`src/rtl/expipe_pkg.sv`:
```
// Shared types and constants for the execution pipeline.
// The CDB result word is opaque to the queues that carry it.
package expipe_pkg;

  // Number of execution units sharing the common data bus
  localparam int unsigned EU_N = 4;

  // Reorder-buffer index width and datapath width
  localparam int unsigned ROB_IDX_W = 6;
  localparam int unsigned XLEN      = 32;
  localparam int unsigned EXC_W     = 5;

  // Default depth for each EU result staging buffer
  localparam int unsigned EU_RES_BUF_DEPTH = 4;

  // Completed result broadcast on the CDB
  typedef struct packed {
    logic [ROB_IDX_W-1:0] rob_idx;
    logic [XLEN-1:0]      value;
    logic                 exc_valid;
    logic [EXC_W-1:0]     exc_cause;
  } cdb_data_t;

endpackage : expipe_pkg

```
`src/rtl/fifo_ptr_ctrl.sv`:
```
// Pointer, occupancy and full/empty control for a power-of-two circular
// buffer whose storage lives in the parent. Flush clears all state and
// overrides any push or pop offered in the same cycle.
module fifo_ptr_ctrl #(
  parameter int unsigned DEPTH = 4
) (
  input  logic                       clk_i,
  input  logic                       rst_i,
  input  logic                       flush_i,
  input  logic                       push_req_i,
  input  logic                       pop_req_i,
  output logic                       push_o,
  output logic                       pop_o,
  output logic [$clog2(DEPTH)-1:0]   wr_ptr_o,
  output logic [$clog2(DEPTH)-1:0]   rd_ptr_o,
  output logic                       full_o,
  output logic                       empty_o,
  output logic [$clog2(DEPTH+1)-1:0] count_o
);

  localparam int unsigned PTR_W = $clog2(DEPTH);
  localparam int unsigned CNT_W = $clog2(DEPTH+1);

  logic [PTR_W-1:0] head_q, head_d;
  logic [PTR_W-1:0] tail_q, tail_d;
  logic [CNT_W-1:0] cnt_q,  cnt_d;

  logic full, empty, push, pop;

  // Status flags and qualified transfers from registered state only
  always_comb begin
    full  = (cnt_q == CNT_W'(DEPTH));
    empty = (cnt_q == '0);
    push  = push_req_i && !full  && !flush_i;
    pop   = pop_req_i  && !empty && !flush_i;
  end

  // Next-state for pointers and occupancy; pointers wrap by truncation
  always_comb begin
    head_d = head_q;
    tail_d = tail_q;
    cnt_d  = cnt_q;
    if (flush_i) begin
      head_d = '0;
      tail_d = '0;
      cnt_d  = '0;
    end else begin
      if (push) tail_d = tail_q + PTR_W'(1);
      if (pop)  head_d = head_q + PTR_W'(1);
      case ({push, pop})
        2'b10:   cnt_d = cnt_q + CNT_W'(1);
        2'b01:   cnt_d = cnt_q - CNT_W'(1);
        default: cnt_d = cnt_q;
      endcase
    end
  end

  // Pointer and counter registers
  always_ff @(posedge clk_i or posedge rst_i) begin
    if (rst_i) begin
      head_q <= '0;
      tail_q <= '0;
      cnt_q  <= '0;
    end else begin
      head_q <= head_d;
      tail_q <= tail_d;
      cnt_q  <= cnt_d;
    end
  end

  // Drive outputs
  always_comb begin
    push_o   = push;
    pop_o    = pop;
    wr_ptr_o = tail_q;
    rd_ptr_o = head_q;
    full_o   = full;
    empty_o  = empty;
    count_o  = cnt_q;
  end

endmodule : fifo_ptr_ctrl

```
`src/rtl/eu_result_buffer.sv`:
```
// Result staging FIFO between one execution unit and its CDB lane.
// Head entry is held stable on the CDB until granted or flushed; readiness
// depends only on registered occupancy, never on the CDB grant.
module eu_result_buffer
  import expipe_pkg::*;
#(
  parameter int unsigned DEPTH = EU_RES_BUF_DEPTH
) (
  input  logic                       clk_i,
  input  logic                       rst_i,
  input  logic                       flush_i,
  input  logic                       eu_valid_i,
  output logic                       eu_ready_o,
  input  cdb_data_t                  eu_data_i,
  output logic                       cdb_valid_o,
  input  logic                       cdb_ready_i,
  output cdb_data_t                  cdb_data_o,
  output logic [$clog2(DEPTH+1)-1:0] count_o
);

  localparam int unsigned PTR_W = $clog2(DEPTH);

  cdb_data_t        mem_q [DEPTH];
  logic             wr_en, rd_en;
  logic [PTR_W-1:0] wr_ptr, rd_ptr;
  logic             full, empty;

  fifo_ptr_ctrl #(
    .DEPTH (DEPTH)
  ) u_ptr (
    .clk_i      (clk_i),
    .rst_i      (rst_i),
    .flush_i    (flush_i),
    .push_req_i (eu_valid_i),
    .pop_req_i  (cdb_ready_i),
    .push_o     (wr_en),
    .pop_o      (rd_en),
    .wr_ptr_o   (wr_ptr),
    .rd_ptr_o   (rd_ptr),
    .full_o     (full),
    .empty_o    (empty),
    .count_o    (count_o)
  );

  // Entry storage; deliberately not reset or cleared on flush
  always_ff @(posedge clk_i) begin
    if (wr_en) mem_q[wr_ptr] <= eu_data_i;
  end

  // Handshake outputs and combinational head read
  always_comb begin
    eu_ready_o  = !full;
    cdb_valid_o = !empty;
    cdb_data_o  = mem_q[rd_ptr];
  end

  // Pop qualification is internal to the pointer controller
  logic unused_rd_en;
  always_comb unused_rd_en = rd_en;

endmodule : eu_result_buffer
```
`config.mk`:
```
export PLATFORM = asap7
export DESIGN_NAME = eu_result_buffer
export DESIGN_NICKNAME = d
export VERILOG_FILES = /design/src/rtl/expipe_pkg.sv /design/src/rtl/fifo_ptr_ctrl.sv /design/src/rtl/eu_result_buffer.sv
export SDC_FILE = /design/constraint.sdc
export NUM_CORES = 1
export LEC_CHECK = 0
export BUFFER_PORTS_ARGS = -buffer_cell BUFx2_ASAP7_75t_R
export CAP_MARGIN = 20
export CORE_MARGIN = 2
export CORE_UTILIZATION = 40
export CORNER = TC
export DETAILED_ROUTE_END_ITERATION = 10
export PLACE_DENSITY_LB_ADDON = 0.2
export SYNTH_ARGS = -nofsm -noshare
export SYNTH_HDL_FRONTEND = slang
export SYNTH_SLANG_ARGS = --single-unit
```
`constraint.sdc`:
```
# times in ps, capacitances in fF
create_clock -name clk_i -period 510 [get_ports clk_i]
set_input_delay 76.5 -clock clk_i [delete_from_list [all_inputs] [get_ports clk_i]]
set_output_delay 76.5 -clock clk_i [all_outputs]
set_load 0.5 [all_outputs]
```
== Word-level counts from Yosys, hierarchy flattened ==
Memories as Yosys holds them, arrays and structs flattened.
Index checks and enable logic that the tools add are counted.
Widths: inputs -> output; s select.

* Bitwise logic cells: 0
* Order comparisons: 0
* Multiply operators: 0
* Divide/modulo/power cells: 0
* Equal/unequal tests: 3
* Shift-type cells: 0
* Reduce and logical (&&, ||, !) cells: 11
* $add $sub $neg: 4
* Mux-type cells: 8

{| class="wikitable"
|+ Operators by type and width
! kind !! number
|-
| $mux 2 || 4
|-
| $pmux 3 s2 || 1
|-
| $add 2x1->2 const B || 2
|-
| $logic_and 1x1->1 || 4
|-
| $reduce_bool 2->1 || 2
|-
| $add 3x1->3 const B || 1
|-
| $eq 3x3->1 const B || 1
|-
| $logic_not 1->1 || 3
|-
| $logic_not 3->1 || 1
|-
| $mux 3 || 1
|-
| $reduce_bool 3->1 || 1
|-
| $sub 3x1->3 const B || 1
|-
| $eq 2x1->1 const B || 1
|-
| $eq 2x2->1 const B || 1
|-
| $mux 1 || 2
|}

* Memories: 1
* Memory bits (read-only): 0
* Latch bits: 0
* Flip-flop bits (word level): 7
* Memory bits (writable): 176
* Bits of input ports: 49
* Output and inout port bits: 49
* Logic and storage cells: 30

{| class="wikitable"
|+ Memory list
! memory !! words !! width !! read ports !! clocked after memory_dff !! write ports !! line !! RTL
|-
| mem_q || 4 || 44 || 1 || 0 || 1 || eu_result_buffer.sv:23 || <nowiki>cdb_data_t mem_q [DEPTH];</nowiki>
|}

== Depth between registers and ports, before layout ==
Gate-level depths: netlist (run 1).

* Depth in word-level cells: 7
* Gate-level depth with buffers: 8
* Mapped depth without buffers: 5

== Hierarchy ==
From an unflattened synthesis (run 1), not the netlist that was laid out.

* Cell total of the unflattened synthesis: 1,036
* Area, all modules: 128.391 um^2

{| class="wikitable"
|+ By module, submodules not included
! module !! area each (um^2) !! cells each !! instances !! seq. area each (um^2)
|-
| eu_result_buffer || 121.204 || 980 || 1 || 51.322
|-
| fifo_ptr_ctrl || 7.188 || 56 || 1 || 2.654
|}

== Worst setup path after synthesis (run 1) ==
OpenSTA, ideal clock, no wires.

* Path kind: flip-flop to output port
* From: register u_ptr.head_q[0] (netlist: u_ptr.rd_ptr_o[0])
* To: output port cdb_data_o[14] (netlist name)
* Cell stages (with the launch flop): 7
* Required time: 433.5 ps
* Buffers on the path: 3
* Data arrival time: 212.5 ps
* Setup slack: 221.0 ps
* Path through: DFFASRHQNx1 -> BUFx2 -> BUFx2 -> BUFx2 -> NAND2x1 -> OA211x2 -> AO21x1

{| class="wikitable"
|+ RTL lines
! what !! line !! RTL
|-
| start: declaration || fifo_ptr_ctrl.sv:24 || <nowiki>logic [PTR_W-1:0] head_q, head_d;</nowiki>
|-
| start signal: assignment || fifo_ptr_ctrl.sv:61 || <nowiki>head_q <= '0;</nowiki>
|-
| start signal: assignment || fifo_ptr_ctrl.sv:65 || <nowiki>head_q <= head_d;</nowiki>
|-
| end: declaration || eu_result_buffer.sv:17 || <nowiki>output cdb_data_t cdb_data_o,</nowiki>
|}

==> results.py, run 1 <==
metrics = {
    "placement": {
        "gp_congestion": 0.5291,
        "dpl-instance-area_um2": 135.8,
        "place_hpwl_um": 1745,
        "port_buffers": 97,
    },
    "clock_tree": {
        "root_buffer": "BUFx4",
        "cts_tree": "built",
        "cts_setup_buffers": 0,
        "cts_resized": 0,
        "cts_hold_buf": 1,
        "clockBufferDepth": 2,
        "htree_levels": 4,
        "cts-buffers-inserted": 17,
        "clkSinkCount": 183,
        "clkSlewWorstSetupHoldPaths_ps": 22,
        "clkLatencyLatePin_ps": 87,
    },
    "drt": {
        "viasPerCell": 7.623,
        "drt-pass1-iter-count": 4,
        "route.detailed.drc": 0,
        "wl_per_cell_um": 2.460,
        "detail-route-antenna-nets": 0,
        "wirelength_um": 3102,
        "drt-initial-drc-count": 166,
        "num_vias": 9612,
    },
    "timing": {
        "tightest_slew_ps": 217.0,
        "slew_violations": 0,
        "final-hold-violation-count": 0,
        "post-route-period-util_pct": 87.96,
        "fmax_mhz": 2229,
        "rsz0062_at_grt": "false",
        "period_needed_ps": 448.6,
        "finalSetupTns_ps": 0,
        "setup_viol": 0,
        "finClkSkew_ps": 7.750,
        "relSlewSlack_pct": 32.20,
    },
    "global_route": {
        "grt_pass1_wl_um": 4716,
        "grtUsageTotal_pct": 7.577,
        "grt_start_max_net_pins": 138,
        "grt_pass1_vias": 8562,
        "grt-ovfl-total": 0,
    },
    "setup_path": {
        "start_kind": "flip-flop",
        "critPathSlowestCell": "DFFASRHQNx1",
        "cp_top_family": "buffers and inverters",
        "reg2reg_to": "mem_q[0][32]",
        "crit_type": "reg2out",
        "critPathBufInv": 3,
        "crit_arrival_ps": 372,
        "max_stage_delay_ps": 61,
        "reg2reg_depth": 6,
        "timing.rr.start": "u_ptr.count_o[2]",
        "endpoint_kind": "primary output",
        "crit_chain": "INVx1 > BUFx3 > OA211x2 > AO21x1 > BUFx2",
        "path_max_fanout": 27,
        "r2r_slack_ps": 130,
        "cp.required_ps": 434,
    },
    "finish": {
        "area_growth_pct": 8.032,
        "final_area_um2": 142.6,
        "n_antenna_cell": 0,
        "drive_above_1_share_pct": 33.30,
        "seqCellArea_um2": 53.98,
        "final_common_cell": "INVx1",
        "final_cell_mix": "INVx1, DFFHQNx1, OA21x2",
        "multi_input_area_um2": 60.78,
        "fin_nets": 1166,
        "fillers": 1677,
    },
    "status": {
        "run_status": "finished, final reports clean",
    },
    "floorplan": {
        "boundaryPins": 98,
        "die_w_um": 22.16,
        "start_util_pct": 40.94,
        "core_um2": 322.4,
        "std_cell_rows": 66,
        "dieArea_um2": 491.2,
        "die-height_um": 22.16,
    },
    "synth": {
        "syn_inst": 1084,
        "yosysSeqAreaShare_pct": 40.90,
        "ys_ff_latch": 183,
        "yosys_warnings": 1,
        "ys_types": 32,
        "synth_area_um2": 132.0,
        "avgSynthCellArea_um2": 0.1218,
    },
    "power_and_ir_drop": {
        "peakVddDrop_mv": 2.727,
        "powerDensity_nw_per_um2": 9860,
        "p_leak_nw": 124.7,
    },
    "run": {
        "cap_violations": 0,
    },
    "worst_hold_path": {
        "holdCritPathClass": "in2async",
    },
}
==> metrics by stage <==
| step | hold slack (ps) | util [%] | instances | power (mW) | setup slack, ps |
|---|---|---|---|---|---|
| final | 14.91 | 44.23 | 1261 | 1.406 | 61.39 |
| after global routing | 11.75 | 44.23 | 1261 | 1.449 | 46.67 |
| after CTS | 2.309 | 44.21 | 1260 | 1.414 | 63.09 |
| after detailed placement | 50.84 | 42.12 | 1228 | 0.9939 | 130.4 |
| after global placement | 50.01 | 42.12 | 1228 | 0.9925 | 130.7 |
| after floorplan | 48.93 | - | 1090 | 0.9326 | 221.0 |
==> cell type report <==
| class | instances | share of cell area (%) |
|---|---|---|
| Clock buffer | 27 | 4.397 |
| Tap cell | 132 | 2.700 |
| Inverter | 186 | 5.767 |
| Sequential cell | 183 | 37.86 |
| Clock inverter | 4 | 0.2659 |
| Tie cell | 7 | 0.2147 |
| Timing Repair Buffer | 115 | 6.166 |
| Multi-Input combinational cell | 607 | 42.63 |
==> flip-flops by register name (all words and copies together) (netlist names) <==
name	flops
mem_q	176
u_ptr.rd_ptr_o	2
u_ptr.count_o	3
u_ptr.wr_ptr_o	2
==> cell usage after synthesis, drive strengths merged <==
library cell,n,area share [%]
BUF,107,6.8
XNOR2,2,0.24
NOR3,1,0.12
NAND2,46,3.0
TIEHI,1,0.033
DFFHQN,176,39
AOI211,1,0.13
OR4,132,10
OAI21,4,0.35
INV,186,6.2
OR2,2,0.13
AND3,6,0.49
AND2,1,0.066
OR3,7,0.46
OA21,133,10
NOR2,43,2.9
OA31,1,0.17
AOI22,1,0.11
AND5,2,0.44
AO21,132,9.2
AND4,44,3.4
AOI21,3,0.27
NAND3,1,0.12
DFFASRHQN,7,2.0
OA211,45,4.0
==> layer usage <==
metal | global-route usage, % | vias up | wire length (um)
M4 | 2.455 | 71 | 270
M6 | 0 | 0 | 0
M2 | 18.43 | 5291 | 1336
M3 | 14.33 | 482 | 1416
M1 | - | 3768 | -
M7 | 0 | - | 0
M5 | 1.707 | 0 | 78
==> tightest hold or removal path: stages <==
cell and delay [ps]:
BUFx2 15, BUFx2 17, INVx1 29
==> cell families (layout without fill, tap and decap cells) <==
group,Yosys count,in the layout,synth area share [%]
AO/OA/AOI/OAI,320,320,24.47
XOR/XNOR,2,2,0.2430
buffers and inverters,293,332,13.01
flip-flops,183,183,40.90
other,1,7,0.03314
AND/OR/NAND/NOR,285,285,21.34
==> worst max path at each step <==
stage	startpoint	to	slack [ps]	depth (start not counted)
floorplan	u_ptr.rd_ptr_o[0]	cdb_data_o[14]	221	6
global placement	u_ptr.count_o[2]	mem_q[0][31]	131	6
detailed placement	u_ptr.count_o[2]	mem_q[0][18]	130	6
CTS	u_ptr.rd_ptr_o[1]	cdb_data_o[4]	63	5
global route	u_ptr.rd_ptr_o[1]	cdb_data_o[24]	47	5
finish	u_ptr.rd_ptr_o[1]	cdb_data_o[24]	61	5
==> where the power goes <==
group | total (mW) | internal [mW] | switching [mW] | leakage (nW)
logic | 0.319 | 0.182 | 0.137 | 73.5
registers | 0.659 | 0.600 | 0.0588 | 41.1
clock network | 0.428 | 0.264 | 0.164 | 10.0
total | 1.41 | 1.05 | 0.359 | 125
Power figures use the tool's default switching activity.
==> run 2: changes to the inputs <==
--- a/config.mk
+++ b/config.mk
@@ -11,7 +11,7 @@
 export CORE_UTILIZATION = 40
 export CORNER = TC
 export DETAILED_ROUTE_END_ITERATION = 10
-export PLACE_DENSITY_LB_ADDON = 0.2
+export PLACE_DENSITY = 0.69
 export SYNTH_ARGS = -nofsm -noshare
 export SYNTH_HDL_FRONTEND = slang
 export SYNTH_SLANG_ARGS = --single-unit
==> run 2 against run 1 <==
Effect of this change: maximum frequency fell by 3.8%; core utilization did not move; sequential share of layout area did not move; global-route usage fell by 0.29 points; via count rose by 1.0%; count of clock-buffer cells in the layout fell by 4; cell area did not move; sequential power barely moved; cell count barely moved; non-clock buffer count fell by 1; clock power fell by 5.4%; clock skew fell by 1.3 ps; critical endpoint is now cdb_data_o[43]; largest power group unchanged; highest routed layer unchanged.
==> results.py, run 2 (same netlist as run 1, synthesis figures left out) <==
metrics = {
    "status": {
        "run_status": "finished, final reports clean",
    },
    "floorplan": {
        "dieArea_um2": 491.2,
        "std_cell_rows": 66,
        "die_w_um": 22.16,
        "core_um2": 322.4,
        "die-height_um": 22.16,
        "start_util_pct": 40.94,
        "boundaryPins": 98,
    },
    "clock_tree": {
        "cts-buffers-inserted": 17,
        "clockBufferDepth": 2,
        "cts_tree": "built",
        "cts_resized": 0,
        "clkSlewWorstSetupHoldPaths_ps": 19,
        "htree_levels": 4,
        "root_buffer": "BUFx4",
        "clkLatencyLatePin_ps": 87,
        "clkSinkCount": 183,
        "cts_setup_buffers": 0,
        "cts_hold_buf": 1,
    },
    "setup_path": {
        "cp_top_family": "compound AO/OA/AOI/OAI gates",
        "cp.required_ps": 434,
        "crit_arrival_ps": 390,
        "start_kind": "flip-flop",
        "crit_chain": "BUFx6f > OA211x2 > AO21x1 > BUFx2",
        "max_stage_delay_ps": 76,
        "crit_type": "reg2out",
        "critPathBufInv": 2,
        "endpoint_kind": "primary output",
        "r2r_slack_ps": 130,
        "path_max_fanout": 88,
        "critPathSlowestCell": "OA211x2",
    },
    "power_and_ir_drop": {
        "powerDensity_nw_per_um2": 9700,
        "p_leak_nw": 124.0,
        "power_frac_comb_pct": 23.1,
        "power.internal_mw": 1.017,
        "pwr-share-clk_pct": 29.3,
        "pwr-share-seq_pct": 47.6,
        "switching_power_uw": 365.8,
        "peakVddDrop_mv": 2.744,
        "swShare_pct": 26.45,
    },
    "run": {
        "cap_violations": 0,
    },
    "timing": {
        "setup_viol": 0,
        "finalSetupTns_ps": 0,
        "slew_violations": 0,
        "fmax_mhz": 2145,
        "finClkSkew_ps": 6.402,
        "post-route-period-util_pct": 91.42,
        "hold_slack_ps": 16.59,
        "tightest_slew_ps": 260.5,
        "worst_slack_ps": 43.74,
        "final-hold-violation-count": 0,
        "period_needed_ps": 466.3,
        "rsz0062_at_grt": "false",
        "relSlewSlack_pct": 18.60,
    },
    "placement": {
        "dp_slack_ps": 129.3,
        "place_hpwl_um": 1706,
        "port_buffers": 97,
        "gp_congestion": 0.5250,
    },
    "drt": {
        "num_vias": 9712,
        "drt-pass1-iter-count": 5,
        "route.detailed.drc": 0,
        "wl_per_cell_um": 2.388,
        "detail-route-antenna-nets": 0,
        "route.m4.wl_um": 312,
        "drt-initial-drc-count": 188,
        "wl_m3_um": 1341,
        "top_layer_used": "M5",
        "viasPerCell": 7.708,
        "wirelength_um": 3009,
        "m2_length_um": 1269,
    },
    "finish": {
        "fillers": 1669,
        "final_cell_mix": "INVx1, DFFHQNx1, OA21x2",
        "n_antenna_cell": 0,
        "fin_nets": 1165,
        "largest_reg_flops": 176,
        "area_growth_pct": 8.032,
        "drive_above_1_share_pct": 33.33,
        "regMostFlops": "mem_q",
        "final_common_cell": "INVx1",
    },
    "worst_hold_path": {
        "holdCritPathClass": "in2async",
    },
    "global_route": {
        "grt_pass1_wl_um": 4552,
        "grt_pass1_vias": 8553,
        "grt_start_max_net_pins": 138,
        "grtUsageTotal_pct": 7.284,
        "grt-ovfl-total": 0,
    },
}
[run 2: cell count changes in the layout (fill, tap and decap cells not counted), sizes merged]
cell	before	now
BUF	142	137
CKINVDC	0	2
INV	190	192
[run 2: final timing paths]
check	to	cells past startpoint	startpoint
hold reg to reg	mem_q[1][12]	1	mem_q[1][12]
setup / recovery	cdb_data_o[43]	4	u_ptr.rd_ptr_o[0]
setup reg to reg	mem_q[3][26]	4	u_ptr.count_o[0]
min in group clk_i	u_ptr.rd_ptr_o[0]	3	flush_i
hold / removal	u_ptr.rd_ptr_o[0]	3	rst_i
max in group asynchronous	u_ptr.wr_ptr_o[1]	3	rst_i
[run 2: power by group through the flow]
stage                     combinational (mW)  sequential [mW]  clock, mW
after floorplan                        0.264            0.669          0
after global placement                 0.316            0.674          0
after detailed placement               0.318            0.674          0
after CTS                              0.320            0.660      0.409
after global routing                   0.338            0.664      0.422
final                                  0.319            0.659      0.405
[run 2: final cells by class]
class	count	area [um^2]	area share (%)
Sequential cell	183	53.98	37.86
Tap cell	132	3.849	2.700
Inverter	186	8.238	5.778
Multi-Input combinational cell	607	60.78	42.63
Timing Repair Buffer	114	8.821	6.187
Clock inverter	8	1.210	0.8488
Tie cell	7	0.3062	0.2147
Clock buffer	23	5.395	3.784
[run 2: worst reg2reg max path, stage delays in order, from the launching register on]
cell	delay (ps)
DFFASRHQNx1	84
AND3x4	46
INVx2	50
AND5x2	128
OA21x2	57
[run 2: layer usage]
| metal | up-vias | global-route usage [%] |
|---|---|---|
| M1 | 3766 | - |
| M2 | 5285 | 17.55 |
| M3 | 586 | 13.44 |
| M4 | 75 | 2.805 |
| M5 | 0 | 1.822 |
| M6 | 0 | 0 |
| M7 | - | 0 |
[run 2: metrics by stage]
step | total power [mW] | util (%) | area, um^2 | cells
floorplan | 0.9326 | - | 132.2 | 1090
global placement | 0.9900 | 42.13 | 135.8 | 1227
detailed placement | 0.9922 | 42.13 | 135.8 | 1227
CTS | 1.389 | 44.21 | 142.5 | 1259
global route | 1.424 | 44.23 | 142.6 | 1260
finish | 1.383 | 44.23 | 142.6 | 1260
==> run 3: changes to the inputs <==
--- a/config.mk
+++ b/config.mk
@@ -7,6 +7,7 @@
 export LEC_CHECK = 0
 export BUFFER_PORTS_ARGS = -buffer_cell BUFx2_ASAP7_75t_R
 export CAP_MARGIN = 20
+export CORE_ASPECT_RATIO = 1.2
 export CORE_MARGIN = 2
 export CORE_UTILIZATION = 40
 export CORNER = TC
@@ -14,4 +15,6 @@
 export PLACE_DENSITY = 0.69
 export SYNTH_ARGS = -nofsm -noshare
 export SYNTH_HDL_FRONTEND = slang
+export SYNTH_HIERARCHICAL = 1
+export SYNTH_MINIMUM_KEEP_SIZE = 0
 export SYNTH_SLANG_ARGS = --single-unit
==> run 3 against run 2 <==
Effect of this change: non-clock buffer count is 7 higher; synthesized cell count fell by 4.4%; first-iteration DRC count increased by 15%; count of clock-buffer cells in the layout increased by 1; register-to-register slack got worse by 21 ps; synthesized area is 2.7% lower; core utilization fell by 0.080 points; largest cell class unchanged; critical endpoint is now cdb_data_o[16]; largest power group unchanged; combinational power rose by 28%.
==> results.py, run 3 <==
metrics = {
    "synth": {
        "synth_most_common_cell": "DFFHQNx1",
        "synth_flop_cell": "DFFHQNx1",
        "synth_common_cells": "DFFHQNx1, INVx1, OA21x2, AO21x1, NAND2x1",
        "yosys_warnings": 33,
        "synthTopCellsByArea": "DFFHQNx1, OA21x2, AO21x1",
        "yosys.area.top_type": "DFFHQNx1",
        "synth_top_area_share_pct": 39.97,
        "yosysSeqAreaShare_pct": 42.04,
        "syn_inst": 1036,
        "synth_area_um2": 128.4,
        "ys_ff_latch": 183,
        "avgSynthCellArea_um2": 0.1239,
        "async_reset_ff_share_pct": 3.825,
        "ys_types": 31,
    },
    "clock_tree": {
        "clockBufferDepth": 2,
        "clkLatencyLatePin_ps": 86,
        "cts_tree": "built",
        "htree_levels": 4,
        "clkSlewWorstSetupHoldPaths_ps": 18,
        "cts-buffers-inserted": 17,
        "cts_setup_buffers": 0,
        "clkSinkCount": 183,
        "root_buffer": "BUFx4",
    },
    "timing": {
        "post-route-period-util_pct": 91.81,
        "hold_slack_ps": 5.621,
        "finalSetupTns_ps": 0,
        "rsz0062_at_grt": "false",
        "setup_viol": 0,
        "period_needed_ps": 468.2,
        "fmax_mhz": 2136,
        "tightest_slew_ps": 199.8,
        "finClkSkew_ps": 5.263,
        "relSlewSlack_pct": 37.57,
        "slew_violations": 0,
        "final-hold-violation-count": 0,
    },
    "power_and_ir_drop": {
        "p_leak_nw": 120.0,
        "peakVddDrop_mv": 3.299,
        "p_total_mw": 1.546,
        "powerDensity_nw_per_um2": 11080,
    },
    "finish": {
        "fin_nets": 1137,
        "drive_above_1_share_pct": 33.33,
        "final_common_cell": "DFFHQNx1",
        "final_area_um2": 139.5,
        "final_core_util_pct": 44.15,
        "final_cell_mix": "DFFHQNx1, INVx1, OA21x2",
        "n_antenna_cell": 0,
        "regMostFlops": "mem_q",
        "largest_reg_flops": 176,
        "area_growth_pct": 8.653,
    },
    "drt": {
        "num_vias": 9130,
        "wirelength_um": 2828,
        "drt-pass1-iter-count": 4,
        "wl_m3_um": 1374,
        "route.detailed.drc": 0,
        "detail-route-antenna-nets": 0,
        "wl_per_cell_um": 2.271,
        "viasPerCell": 7.333,
        "m2_length_um": 1108,
        "route.m4.wl_um": 243,
        "drt-initial-drc-count": 217,
    },
    "floorplan": {
        "start_util_pct": 40.63,
        "dieArea_um2": 480.9,
        "boundaryPins": 98,
        "std_cell_rows": 72,
        "die-height_um": 23.63,
        "core_um2": 316.0,
        "die_w_um": 20.35,
    },
    "setup_path": {
        "reg2reg_depth": 6,
        "start_kind": "flip-flop",
        "crit_arrival_ps": 392,
        "cp.required_ps": 434,
        "endpoint_kind": "primary output",
        "crit_type": "reg2out",
        "path_max_fanout": 58,
    },
    "placement": {
        "place_hpwl_um": 1751,
        "port_buffers": 97,
        "dpl-instance-area_um2": 133.2,
        "gp_congestion": 0.5476,
    },
    "global_route": {
        "grt_start_max_net_pins": 65,
        "grt-ovfl-total": 0,
        "grt_pass1_wl_um": 4358,
        "grt_pass1_vias": 8294,
        "grtUsageTotal_pct": 7.041,
    },
    "worst_hold_path": {
        "holdCritPathClass": "in2reg",
        "hold_depth": 2,
    },
    "run": {
        "cap_violations": 0,
    },
    "status": {
        "run_status": "finished, final reports clean",
    },
}
==> run 3: logic make-up (layout without fill, tap and decap cells) <==
| family | Yosys count | in the layout | synth area share [%] |
|---|---|---|---|
| AOI/OAI and AO/OA | 321 | 321 | 24.85 |
| xor gates and xnor gates | 1 | 1 | 0.1249 |
| buffers and inverters | 243 | 302 | 12.22 |
| DFF | 183 | 183 | 42.04 |
| other | 1 | 7 | 0.03407 |
| and+or+nand+nor | 287 | 287 | 20.74 |
==> run 3: worst paths after layout <==
check	from	end	slack [ps]
worst min register to register	mem_q[1][2]	mem_q[1][2]	65
worst min-delay path	flush_i	u_ptr/count_o[1]	6
worst max register to register	u_ptr/count_o[0]	mem_q[3][34]	109
min in group asynchronous	rst_i	u_ptr/count_o[0]	17
max in group asynchronous	rst_i	u_ptr/wr_ptr_o[1]	468
worst max-delay path	u_ptr/rd_ptr_o[1]	cdb_data_o[16]	42
==> run 3: critical path, cell delays in order, from the launching register on <==
cell and delay [ps]:
DFFASRHQNx1 72, INVx4 62, BUFx6f 53, NAND2x1 13, OA211x2 38, AO21x1 23, BUFx2 19
==> run 3: final cells by class <==
cell class              count  area, um^2
fillers                  1608       176.5
multi-input cells         609       58.68
flip-flops and latches    183       53.98
repair buffers            121       9.506
inverters                 149       6.648
clock buffers              24       4.913
well taps                 144       4.199
clock inverters             8       1.268
tie cells                   7      0.3062
==> run 3: timing repair <==
| action | in CTS | in global routing |
|---|---|---|
| hold buffers | 1 | 0 |
| resized for setup | 0 | 0 |
| endpoints found under the hold margin | 7 | 0 |
==> run 3: power by group <==
part           internal [mW]  switching (mW)  total (mW)
clock                  0.210           0.169       0.379
combinational          0.238           0.169       0.408
sequential             0.677          0.0828       0.760
total                   1.13           0.421        1.55
==> run 3: metal layers <==
layer,share of wire (%),global-route usage (%),up-vias
M4,8.6,2.337,83
M6,0,0,0
M5,3.6,2.124,0
M2,39,15.61,5010
M3,49,14.19,457
M1,-,-,3580
M7,0,0,-
==> run 3: per-stage QoR <==
step	std cells	setup WS, ps
4_1_cts	1245	42.33
3_3_place_gp	1212	136.5
5_1_grt	1245	23.69
3_5_place_dp	1212	133.8
2_1_floorplan	1042	215.7
6_report	1245	41.79
